==> src/rtl/tlc_detector_pkg.sv <==
// Shared defaults and FAULT bit positions for the vehicle-detector front end.
package tlc_detector_pkg;

    localparam int DEF_DEB_CYC   = 4;
    localparam int DEF_STUCK_CYC = 1024;
    localparam int DEF_CW        = 4;

    localparam int SIDE = 0;
    localparam int TURN = 1;
    localparam int NUM_CH = 2;

    // Width of a counter that must be able to hold the value n itself.
    function automatic int cnt_width(input int n);
        return (n < 1) ? 1 : $clog2(n + 1);
    endfunction

endpackage

==> src/rtl/tlc_det_channel.sv <==
// One detector channel: synchroniser, debounce, call latch, wait counter and
// stuck-sensor watchdog.
module tlc_det_channel
    import tlc_detector_pkg::*;
#(
    parameter int DEB_CYC   = DEF_DEB_CYC,
    parameter int STUCK_CYC = DEF_STUCK_CYC,
    parameter int CW        = DEF_CW
) (
    input  logic          clk,
    input  logic          srst,
    input  logic          raw,
    input  logic          svc,
    output logic          call,
    output logic [CW-1:0] wait_cnt,
    output logic          fault
);

    localparam int DW = cnt_width(DEB_CYC);
    localparam int SW = cnt_width(STUCK_CYC);
    localparam logic [DW-1:0] DEB_LAST  = DW'(DEB_CYC - 1);
    localparam logic [SW-1:0] STUCK_MAX = SW'(STUCK_CYC);
    localparam logic [SW-1:0] STUCK_PRE = SW'(STUCK_CYC - 1);
    localparam logic [CW-1:0] WAIT_MAX  = '1;

    logic          sync1_q, sync1_d;
    logic          sync2_q, sync2_d;
    logic          filt_q, filt_d;
    logic [DW-1:0] deb_cnt_q, deb_cnt_d;
    logic [SW-1:0] stuck_cnt_q, stuck_cnt_d;
    logic          fault_q, fault_d;
    logic          call_q, call_d;
    logic [CW-1:0] wait_q, wait_d;
    logic          rise;

    always_comb begin
        sync1_d     = raw;
        sync2_d     = sync1_q;
        filt_d      = filt_q;
        deb_cnt_d   = '0;
        stuck_cnt_d = '0;
        fault_d     = fault_q;
        call_d      = call_q;
        wait_d      = wait_q;

        if (sync2_q != filt_q) begin
            if (deb_cnt_q == DEB_LAST) begin
                filt_d = ~filt_q;
            end else begin
                deb_cnt_d = deb_cnt_q + 1'b1;
            end
        end

        rise = filt_d & ~filt_q;

        // Once the limit is reached the counter parks there; FAULT is sticky.
        if (filt_q) begin
            if (stuck_cnt_q == STUCK_MAX) begin
                stuck_cnt_d = stuck_cnt_q;
            end else if (stuck_cnt_q == STUCK_PRE) begin
                stuck_cnt_d = STUCK_MAX;
                fault_d     = 1'b1;
            end else begin
                stuck_cnt_d = stuck_cnt_q + 1'b1;
            end
        end

        if (fault_d) begin
            call_d = 1'b1;
        end else if (rise) begin
            call_d = 1'b1;
        end else if (svc) begin
            call_d = 1'b0;
        end

        if (svc) begin
            wait_d    = '0;
            wait_d[0] = rise;
        end else if (rise && (wait_q != WAIT_MAX)) begin
            wait_d = wait_q + 1'b1;
        end
    end

    always_ff @(posedge clk) begin
        if (srst) begin
            sync1_q     <= 1'b0;
            sync2_q     <= 1'b0;
            filt_q      <= 1'b0;
            deb_cnt_q   <= '0;
            stuck_cnt_q <= '0;
            fault_q     <= 1'b0;
            call_q      <= 1'b0;
            wait_q      <= '0;
        end else begin
            sync1_q     <= sync1_d;
            sync2_q     <= sync2_d;
            filt_q      <= filt_d;
            deb_cnt_q   <= deb_cnt_d;
            stuck_cnt_q <= stuck_cnt_d;
            fault_q     <= fault_d;
            call_q      <= call_d;
            wait_q      <= wait_d;
        end
    end

    assign call     = call_q;
    assign wait_cnt = wait_q;
    assign fault    = fault_q;

endmodule

==> src/rtl/tlc_detector.sv <==
// Detector front end: side-street and main-turn channels feeding SD/MD calls
// to the traffic light controller.
module tlc_detector
    import tlc_detector_pkg::*;
#(
    parameter int DEB_CYC   = DEF_DEB_CYC,
    parameter int STUCK_CYC = DEF_STUCK_CYC,
    parameter int CW        = DEF_CW
) (
    input  logic          CLK,
    input  logic          CLR,
    input  logic          SD_RAW,
    input  logic          MD_RAW,
    input  logic          SG,
    input  logic          MA,
    output logic          SD,
    output logic          MD,
    output logic [CW-1:0] S_WAIT,
    output logic [CW-1:0] M_WAIT,
    output logic [1:0]    FAULT
);

    logic [NUM_CH-1:0] raw_vec;
    logic [NUM_CH-1:0] svc_vec;
    logic [NUM_CH-1:0] call_vec;
    logic [NUM_CH-1:0] fault_vec;
    logic [CW-1:0]     wait_vec [NUM_CH];

    assign raw_vec[SIDE] = SD_RAW;
    assign raw_vec[TURN] = MD_RAW;
    assign svc_vec[SIDE] = SG;
    assign svc_vec[TURN] = MA;

    generate
        for (genvar gi = 0; gi < NUM_CH; gi++) begin : g_ch
            tlc_det_channel #(
                .DEB_CYC   (DEB_CYC),
                .STUCK_CYC (STUCK_CYC),
                .CW        (CW)
            ) u_ch (
                .clk      (CLK),
                .srst     (CLR),
                .raw      (raw_vec[gi]),
                .svc      (svc_vec[gi]),
                .call     (call_vec[gi]),
                .wait_cnt (wait_vec[gi]),
                .fault    (fault_vec[gi])
            );
        end
    endgenerate

    assign SD     = call_vec[SIDE];
    assign MD     = call_vec[TURN];
    assign S_WAIT = wait_vec[SIDE];
    assign M_WAIT = wait_vec[TURN];
    assign FAULT  = fault_vec;

endmodule

==> config.mk <==
export PLATFORM = ihp-sg13g2
export DESIGN_NAME = tlc_detector
export DESIGN_NICKNAME = d
export VERILOG_FILES = /design/src/rtl/tlc_detector_pkg.sv /design/src/rtl/tlc_det_channel.sv /design/src/rtl/tlc_detector.sv
export SDC_FILE = /design/constraint.sdc
export NUM_CORES = 1
export LEC_CHECK = 0
export ABC_AREA = 1
export BUFFER_PORTS_ARGS = -buffer_cell sg13g2_buf_2
export CORE_MARGIN = 18
export CORE_UTILIZATION = 60
export DETAILED_ROUTE_END_ITERATION = 10
export PLACE_DENSITY = 0.83
export SLEW_MARGIN = 40
export SYNTH_ARGS = -nofsm -noshare
export SYNTH_HDL_FRONTEND = slang
export SYNTH_HIERARCHICAL = 1
export SYNTH_SLANG_ARGS = --single-unit
==> constraint.sdc <==
create_clock -name CLK -period 1.9 [get_ports CLK]
set_input_delay 0 -clock CLK [delete_from_list [all_inputs] [get_ports CLK]]
set_output_delay 0 -clock CLK [all_outputs]
set_load 0.05 [all_outputs]
==> impl_metrics.yaml, run 1 <==
die:
  coreArea_sq_um: 5990
  fp.dieH_microns: 116
  tap_cells: 0
  num_io_pins: 18
  floorplan.rows: 20
  initial_core_util_pct: 63.6
  dieArea_sq_um: 13400
  die_w_microns: 116
global_routing:
  grt_max_degree: 9
  grt_pass1_vias: 1573
  track_usage_pct: 5.70
  overflow: 0
  grt_pass1_wl_microns: 8760
  antenna_found_initial: 0
power:
  intPower_mw: 1.50
  p_clk_share_pct: 21.9
  p_leak_nw: 108
  swShare_pct: 12.9
  ir_drop_uv: 3060
  switchingPower_mw: 0.221
  pwr-share-comb_pct: 1.8
  p_per_area_nw_per_um2: 382
  seqPwrFrac_pct: 76.2
worst_hold_path:
  hold_class: "reg2reg"
synthesis:
  netlist.area_leader.share_pct: 59.2
  synth-seq-area-share_pct: 59.2
  synth_area_leaders: "dfrbpq_1, nor2_1, nor3_1, inv_1, nand2_1"
  yosysUniqueCellTypes: 21
  ys.flop_type: "dfrbpq_1"
  syn_inst: 234
  ys_warn_count: 5
  syn_area_per_cell_sq_um: 16.3
  ys_seq_elements: 46
  syn_area_sq_um: 3810
  synth_area_leader_cell: "dfrbpq_1"
layout:
  diodes: 0
  fin_cells: 312
  final_util_pct: 75.3
  area_delta_synth_final_pct: 18.5
  layout-drive-gt1-share_pct: 12.8
  num-nets-final: 318
clocking:
  numCtsBuffers: 9
  root_buffer: "buf_4"
  cts_buffer_depth: 2
  cts_htree_levels: 3
  clkSlewWorstSetupHoldPaths_ns: 0.04
  clock_sinks: 46
  insertion_delay_ns: 0.23
  cts_tree: "built"
sta:
  fmax_ghz: 0.892
  setup_viol: 0
  finClkSkew_ns: 0.00566
  drv_slew: 0
  setup_ws_ns: 0.779
  period_needed_ns: 1.12
  timing.hold.ws_ns: 0.264
  worst_pin_slew_ns: 0.257
  rsz0062_at_grt: "false"
  max_slew_margin_pct: 89.7
  drv_fanout: 0
  hold_viol: 0
  period_share_pct: 59.0
  fin_tns_setup_ns: 0
detailed_routing:
  route.metal4.wl_microns: 72
  dr.pass1.iters: 4
  wl_per_cell_microns: 16.4
  via_per_inst: 5.02
  dr_wl_metal3_microns: 2060
  drt-initial-drc-count: 61
  wl_metal2_microns: 3000
  ant_nets: 0
  dr_total_vias: 1567
  finalWirelength_microns: 5130
  drc: 0
setup_path:
  critPathKind: "reg2reg"
  endpoint_kind: "flop"
  crit_required_ns: 2.01
  startpoint_type: "flop"
  crit_fanout: 5
  cp.arrival_ns: 1.23
placed_design:
  pre_cts_ws_ns: 0.798
  placed_cells: 296
  post-dp-hpwl_microns: 3910
  gp_congestion: 0.474
  portBuffers: 17
flow_run:
  cap_violations: 0
status:
  status: "finished, final reports clean"
==> logic make-up (layout without fill, tap and decap cells) <==
| family | after synthesis | count (layout) | synth area share, % |
|---|---|---|---|
| buffers and inverters | 38 | 72 | 5.62 |
| flip-flops | 46 | 46 | 59.2 |
| AO/OA/AOI/OAI | 22 | 22 | 5.34 |
| other | 2 | 46 | 0.381 |
| AND/OR/NAND/NOR | 126 | 126 | 29.5 |
==> power by group through the flow <==
stage | Clock [mW] | Combinational (mW) | Sequential [mW]
2_1_floorplan | 0 | 0.0160 | 1.33
3_3_place_gp | 0 | 0.0229 | 1.33
3_5_place_dp | 0 | 0.0232 | 1.33
4_1_cts | 0.392 | 0.0295 | 1.31
5_1_grt | 0.426 | 0.0362 | 1.31
6_report | 0.377 | 0.0315 | 1.31
==> registers in the layout, indices dropped and copies added, names as in the netlist <==
register and flops:
g_ch.u_ch/stuck_cnt_q 22, g_ch.u_ch/wait_cnt 8, g_ch.u_ch/deb_cnt_q 6, g_ch.u_ch/call 2
g_ch.u_ch/fault 2, g_ch.u_ch/filt_q 2, g_ch.u_ch/sync1_q 2, g_ch.u_ch/sync2_q 2
==> layout by cell type (no fill, tap or decap), drive strengths merged <==
cell         Yosys  routed
a21oi           10      10
a22oi            2       2
and2             2       2
and3             2       2
buf              2      29
dfrbpq          46      46
dlygate4sd3      0       5
inv             36      38
nand2           22      22
nand3           10      10
nand4            2       2
nor2            40      40
nor2b           12      12
nor3            32      32
nor4             4       4
o21ai           10      10
tiehi            2      46
==> through the flow <==
step / instance area (sq um) / power [mW]
floorplan: 4130 / 1.35
global placement: 4290 / 1.35
detailed placement: 4290 / 1.35
CTS: 4510 / 1.73
global route: 4510 / 1.77
finish: 4510 / 1.72
==> layer usage <==
| metal | GRT usage [%] | share of wire (%) | vias up |
|---|---|---|---|
| Metal1 | - | - | 902 |
| Metal2 | 15.7 | 58 | 647 |
| Metal3 | 8.09 | 40 | 18 |
| Metal4 | 0 | 1.4 | 0 |
| Metal5 | 0 | 0 | - |
==> worst max-delay path: stages (launching register included) <==
cell      delay (ns)
dfrbpq_1        0.21
nand2_2         0.07
nor3_2          0.12
nand3_1         0.26
nor2b_2         0.11
nand3_1         0.09
nand2_1         0.06
nand2_2         0.05
nand2_1         0.03
==> cell usage after synthesis (4+ instances only) <==
master / instances
nor2_1: 40
nand2_2: 4
nand2_1: 18
dfrbpq_1: 46
nor3_1: 28
inv_1: 34
nor3_2: 4
nand3_1: 10
nor2b_1: 10
o21ai_1: 10
a21oi_1: 10
==> layout make-up <==
| cell class | instances | area [sq um] |
|---|---|---|
| clock buffers | 9 | 131 |
| multi-input cells | 148 | 1320 |
| repair buffers | 25 | 258 |
| fillers | 286 | 1480 |
| inverters | 36 | 200 |
| tie cells | 46 | 334 |
| clock inverters | 2 | 10.9 |
| flip-flops and latches | 46 | 2250 |
==> repair_timing <==
item	CTS	global route
setup buffers	0	0
resized for setup	0	0
endpoints found under the hold margin	5	0
hold buffers	5	0
==> final timing paths <==
| path | from | to | slack [ns] | cells past startpoint |
|---|---|---|---|---|
| max reg2reg | g_ch[1].u_ch/stuck_cnt_q[0] | g_ch[1].u_ch/call | 0.78 | 8 |
| min | g_ch[1].u_ch/sync1_q | g_ch[1].u_ch/sync2_q | 0.26 | 1 |
| min reg2reg | g_ch[1].u_ch/sync1_q | g_ch[1].u_ch/sync2_q | 0.26 | 1 |
| max | g_ch[1].u_ch/stuck_cnt_q[0] | g_ch[1].u_ch/call | 0.78 | 8 |
Note: power is estimated with default switching activity, not from simulation.
==> run 2, diff against run 1 <==
Settings changed: CORE_UTILIZATION 60 to 52, PLACE_DENSITY 0.83 to 0.76.
Clock period 1.9 ns to 0.95 ns, I/O delays scaled along.
==> run 2 against run 1 <==
The run now ends with setup timing unresolved. Clock power rose by 120%. Critical endpoint is now g_ch[1].u_ch/stuck_cnt_q[9]. First-iteration DRC count fell by 21%. Final area rose by 5.6%. Die area rose by 10%. Largest power group unchanged. Flip-flop and latch count did not move.
==> impl_metrics.yaml, run 2 (synthesized netlist as in run 1, its figures left out) <==
setup_path:
  endpoint_kind: "flop"
  crit_fanout: 5
  worstRegToRegCells: 7
  path_buf_inv: 2
  startpoint_type: "flop"
  critPathTopFamily: "simple AND/OR/NAND/NOR gates"
  crit_required_ns: 1.06
  critPathKind: "reg2reg"
  crit_path_cell_trace: "nand2_2 > nor3_2 > nand3_1 > buf_2 > nor4_2 > buf_2 > nor3_2"
  crit_cells: 7
  cp.arrival_ns: 1.13
  slowest_stage: "dfrbpq_2"
  slowest_delay_ns: 0.19
die:
  dieArea_sq_um: 14800
  die_w_microns: 122
  initial_core_util_pct: 53.9
  coreArea_sq_um: 7070
  fp.dieH_microns: 122
  num_io_pins: 18
  floorplan.rows: 22
  tap_cells: 0
clocking:
  insertion_delay_ns: 0.23
  cts_buffer_depth: 2
  cts_tree: "built"
  numCtsBuffers: 9
  cts_htree_levels: 3
  clock_sinks: 46
  root_buffer: "buf_4"
  clkSlewWorstSetupHoldPaths_ns: 0.05
placed_design:
  gp_congestion: 0.473
  placed_cells: 302
  portBuffers: 17
  post-dp-hpwl_microns: 4070
  place_area_sq_um: 4350
worst_hold_path:
  hold_class: "in2reg"
  hold_depth: 4
status:
  violations: "setup timing"
  status: "finished with violations"
power:
  p_leak_nw: 161
  p_per_area_nw_per_um2: 740
  ir_drop_uv: 5840
detailed_routing:
  drt-initial-drc-count: 48
  drc: 0
  wl_per_cell_microns: 16.2
  dr.pass1.iters: 4
  finalWirelength_microns: 5430
  via_per_inst: 4.96
  ant_nets: 0
  dr_total_vias: 1661
sta:
  fmax_ghz: 0.981
  period_share_pct: 107
  setup_viol: 9
  rsz0062_at_grt: "true"
  worst_pin_slew_ns: 0.152
  max_slew_margin_pct: 93.9
  setup_ws_ns: -0.0693
  drv_slew: 0
  drv_fanout: 0
  finClkSkew_ns: 0.00675
  hold_viol: 0
  period_needed_ns: 1.02
flow_run:
  cap_violations: 0
layout:
  area_delta_synth_final_pct: 25.1
  regMostFlops: "g_ch.u_ch/stuck_cnt_q"
  num-nets-final: 336
  final_cell_area_sq_um: 4760
  largest_register_ffs: 22
  diodes: 0
  fin_cells: 335
  final_util_pct: 67.4
  layout-drive-gt1-share_pct: 19.1
  final_cell_mix: "tiehi, dfrbpq_1, nor2_1, inv_1, nor3_1"
  mostFrequentLayoutCell: "tiehi"
global_routing:
  grt_pass1_vias: 1684
  antenna_found_initial: 0
  grt_max_degree: 9
  grt_pass1_wl_microns: 9010
  overflow: 0
  track_usage_pct: 5.43
## run 2: changes by cell type in the layout (fill, tap and decap cells not counted), moves of 4 or more
cell	before	now
nor3_1	28	24
buf_2	17	21
nor3_2	4	8
buf_1	3	21
dfrbpq_2	0	4
dfrbpq_1	46	42
## run 2: power breakdown
group,switching [mW],total (mW),internal (mW)
clock,0.426,0.840,0.414
sequential,0.00331,2.62,2.62
combinational,0.0385,0.0598,0.0213
total,0.468,3.52,3.06
## run 2: worst register-to-register path, delay by kind of cell, from the launching register on
family,cells,stage delay (ns)
buffers and inverters,2,0.24
flip-flops,1,0.19
AND/OR/NAND/NOR,5,0.47
## run 2: final timing paths
kind	from	endpoint	slack (ns)
worst max register to register	g_ch[1].u_ch/stuck_cnt_q[0]	g_ch[1].u_ch/stuck_cnt_q[9]	-0.07
worst min register to register	g_ch[0].u_ch/sync1_q	g_ch[0].u_ch/sync2_q	0.27
worst min-delay path	MA	g_ch[1].u_ch/wait_cnt[2]	0.001
worst max-delay path	g_ch[1].u_ch/stuck_cnt_q[0]	g_ch[1].u_ch/stuck_cnt_q[9]	-0.07
## run 2: timing repair
| action | CTS | global route |
|---|---|---|
| endpoints found under the hold margin | 5 | 0 |
| setup buffers | 4 | 9 |
| endpoints found under the setup margin | 6 | 19 |
| pin swaps | 1 | 8 |
| resized for setup | 2 | 16 |
| hold buffers | 4 | 0 |
| gates cloned | 0 | 0 |
## run 2: cell type report
type                    instances  area (sq um)
clock buffers                  14           167
fillers                       366          2300
clock inverters                 2          10.9
inverters                      36           203
multi-input cells             148          1390
tie cells                      46           334
repair buffers                 43           401
flip-flops and latches         46          2260
## run 2: metrics by stage
step	setup WS [ns]	setup TNS [ns]	power [mW]	hold slack [ns]
final	-0.0693	-0.330	3.52	0.000995
after global routing	-0.140	-1.40	3.63	0.00165
after CTS	-0.0214	-0.0803	3.55	0.0000207
after detailed placement	-0.0241	-0.0415	2.71	0.155
after global placement	0.0183	0	2.71	0.154
after floorplan	-0.0180	-0.0674	2.69	0.0528
## run 2: per-layer routing
metal	vias to the layer above	part of all wire, %	global-route usage, %	routed length, microns
Metal1	949	-	-	-
Metal2	700	58	13.9	3160
Metal3	12	40	8.43	2180
Metal4	0	1.6	0	89
Metal5	-	0	0	0
==> run 3, diff against run 2 <==
Settings changed: MAX_ROUTING_LAYER set to Metal4.
==> run 3 against run 2 <==
The flow still finishes with violations (setup timing). Flip-flop and latch count unchanged. Fmax increased by 0.12%. Die area unchanged.
==> impl_metrics.yaml, run 3 (synthesized netlist as in run 1, its figures left out) <==
clocking:
  cts_tree: "built"
  clock_sinks: 46
  root_buffer: "buf_4"
  cts_buffer_depth: 2
  numCtsBuffers: 9
  clkSlewWorstSetupHoldPaths_ns: 0.05
  insertion_delay_ns: 0.23
  cts_htree_levels: 3
die:
  fp.dieH_microns: 122
  floorplan.rows: 22
  initial_core_util_pct: 53.9
  num_io_pins: 18
  tap_cells: 0
  coreArea_sq_um: 7070
  die_w_microns: 122
  dieArea_sq_um: 14800
layout:
  diodes: 0
  mostFrequentLayoutCell: "tiehi"
  layout-drive-gt1-share_pct: 19.4
  final_util_pct: 67.5
  final-seq-area_sq_um: 2260
  num-nets-final: 336
  regMostFlops: "g_ch.u_ch/stuck_cnt_q"
  fill_cells: 365
  multi_input_area_sq_um: 1390
  largest_register_ffs: 22
  final_cell_mix: "tiehi, dfrbpq_1, nor2_1, inv_1, nor3_1"
  area_delta_synth_final_pct: 25.3
detailed_routing:
  drt-initial-drc-count: 59
  ant_nets: 0
  wl_per_cell_microns: 16.3
  dr.pass1.iters: 4
  via_per_inst: 4.94
  drc: 0
  finalWirelength_microns: 5450
  dr_total_vias: 1654
sta:
  drv_slew: 0
  max_slew_margin_pct: 94.0
  finClkSkew_ns: 0.00696
  period_share_pct: 107
  timing.hold.ws_ns: 0.00271
  setup_viol: 10
  setup_ws_ns: -0.0681
  hold_viol: 0
  period_needed_ns: 1.02
  fmax_ghz: 0.982
  worst_pin_slew_ns: 0.151
  drv_fanout: 0
  rsz0062_at_grt: "true"
global_routing:
  grt_max_degree: 9
  antenna_found_initial: 0
  grt_pass1_vias: 1695
  track_usage_pct: 7.57
  grt_pass1_wl_microns: 9050
  overflow: 0
power:
  total_power_mw: 3.52
  p_per_area_nw_per_um2: 738
  ir_drop_uv: 5770
  p_leak_nw: 161
flow_run:
  cap_violations: 0
setup_path:
  startpoint_type: "flop"
  crit_fanout: 5
  endpoint_kind: "flop"
  crit_required_ns: 1.06
  critPathKind: "reg2reg"
  cp.arrival_ns: 1.12
placed_design:
  post-dp-hpwl_microns: 4070
  portBuffers: 17
  gp_congestion: 0.584
worst_hold_path:
  hold_class: "in2reg"
status:
  violations: "setup timing"
  status: "finished with violations"
## run 3: cell types whose count changed in the layout (fill, tap and decap cells not counted)
cell | previous run | this run
nor3_2 | 8 | 9
nor3_1 | 24 | 23
## run 3: final cells by class
class,count,area share (%)
Sequential cell,46,47.4
Tie cell,46,7.00
Timing Repair Buffer,43,8.41
Multi-Input combinational cell,148,29.2
Inverter,36,4.26
Clock inverter,2,0.228
Clock buffer,14,3.50
## run 3: per-stage QoR
step,instances,TNS [ns],worst slack (ns),area [sq um]
5_1_grt,335,-1.40,-0.143,4770
3_5_place_dp,302,-0.0415,-0.0241,4350
3_3_place_gp,302,0,0.0183,4350
2_1_floorplan,278,-0.0674,-0.0180,4130
4_1_cts,326,-0.0803,-0.0214,4630
6_report,335,-0.365,-0.0681,4770
## run 3: metal layers
metal | vias up | GRT usage (%) | routed length, microns
Metal4 | 0 | 0 | 92
Metal5 | - | - | 0
Metal2 | 695 | 14.1 | 3170
Metal3 | 12 | 8.38 | 2180
Metal1 | 947 | - | -
## run 3: repair_timing
action,CTS,global route
gates resized for setup,2,17
endpoints found under the hold margin,5,0
hold buffers,4,0
setup buffers,4,9
endpoints found under the setup margin,6,19
pin swaps,1,8
## run 3: path summary, 6_finish.rpt
check | depth (start not counted) | endpoint | slack, ns | startpoint
setup / recovery | 7 | g_ch[1].u_ch/stuck_cnt_q[9] | -0.07 | g_ch[1].u_ch/stuck_cnt_q[0]
hold / removal | 4 | g_ch[1].u_ch/wait_cnt[2] | 0.003 | MA
hold reg to reg | 1 | g_ch[0].u_ch/sync2_q | 0.26 | g_ch[0].u_ch/sync1_q
setup reg to reg | 7 | g_ch[1].u_ch/stuck_cnt_q[9] | -0.07 | g_ch[1].u_ch/stuck_cnt_q[0]
## run 3: power by group
group | switching, mW | internal, mW
Clock | 0.424 | 0.413
Combinational | 0.0385 | 0.0213
Sequential | 0.00328 | 2.62
## run 3: worst max-delay path, cell delays in order (launching register included)
cell      delay, ns
dfrbpq_2       0.19
nand2_2        0.07
nor3_2         0.12
nand3_1        0.08
buf_2          0.12
nor4_2         0.17
buf_2          0.12
nor3_2         0.03
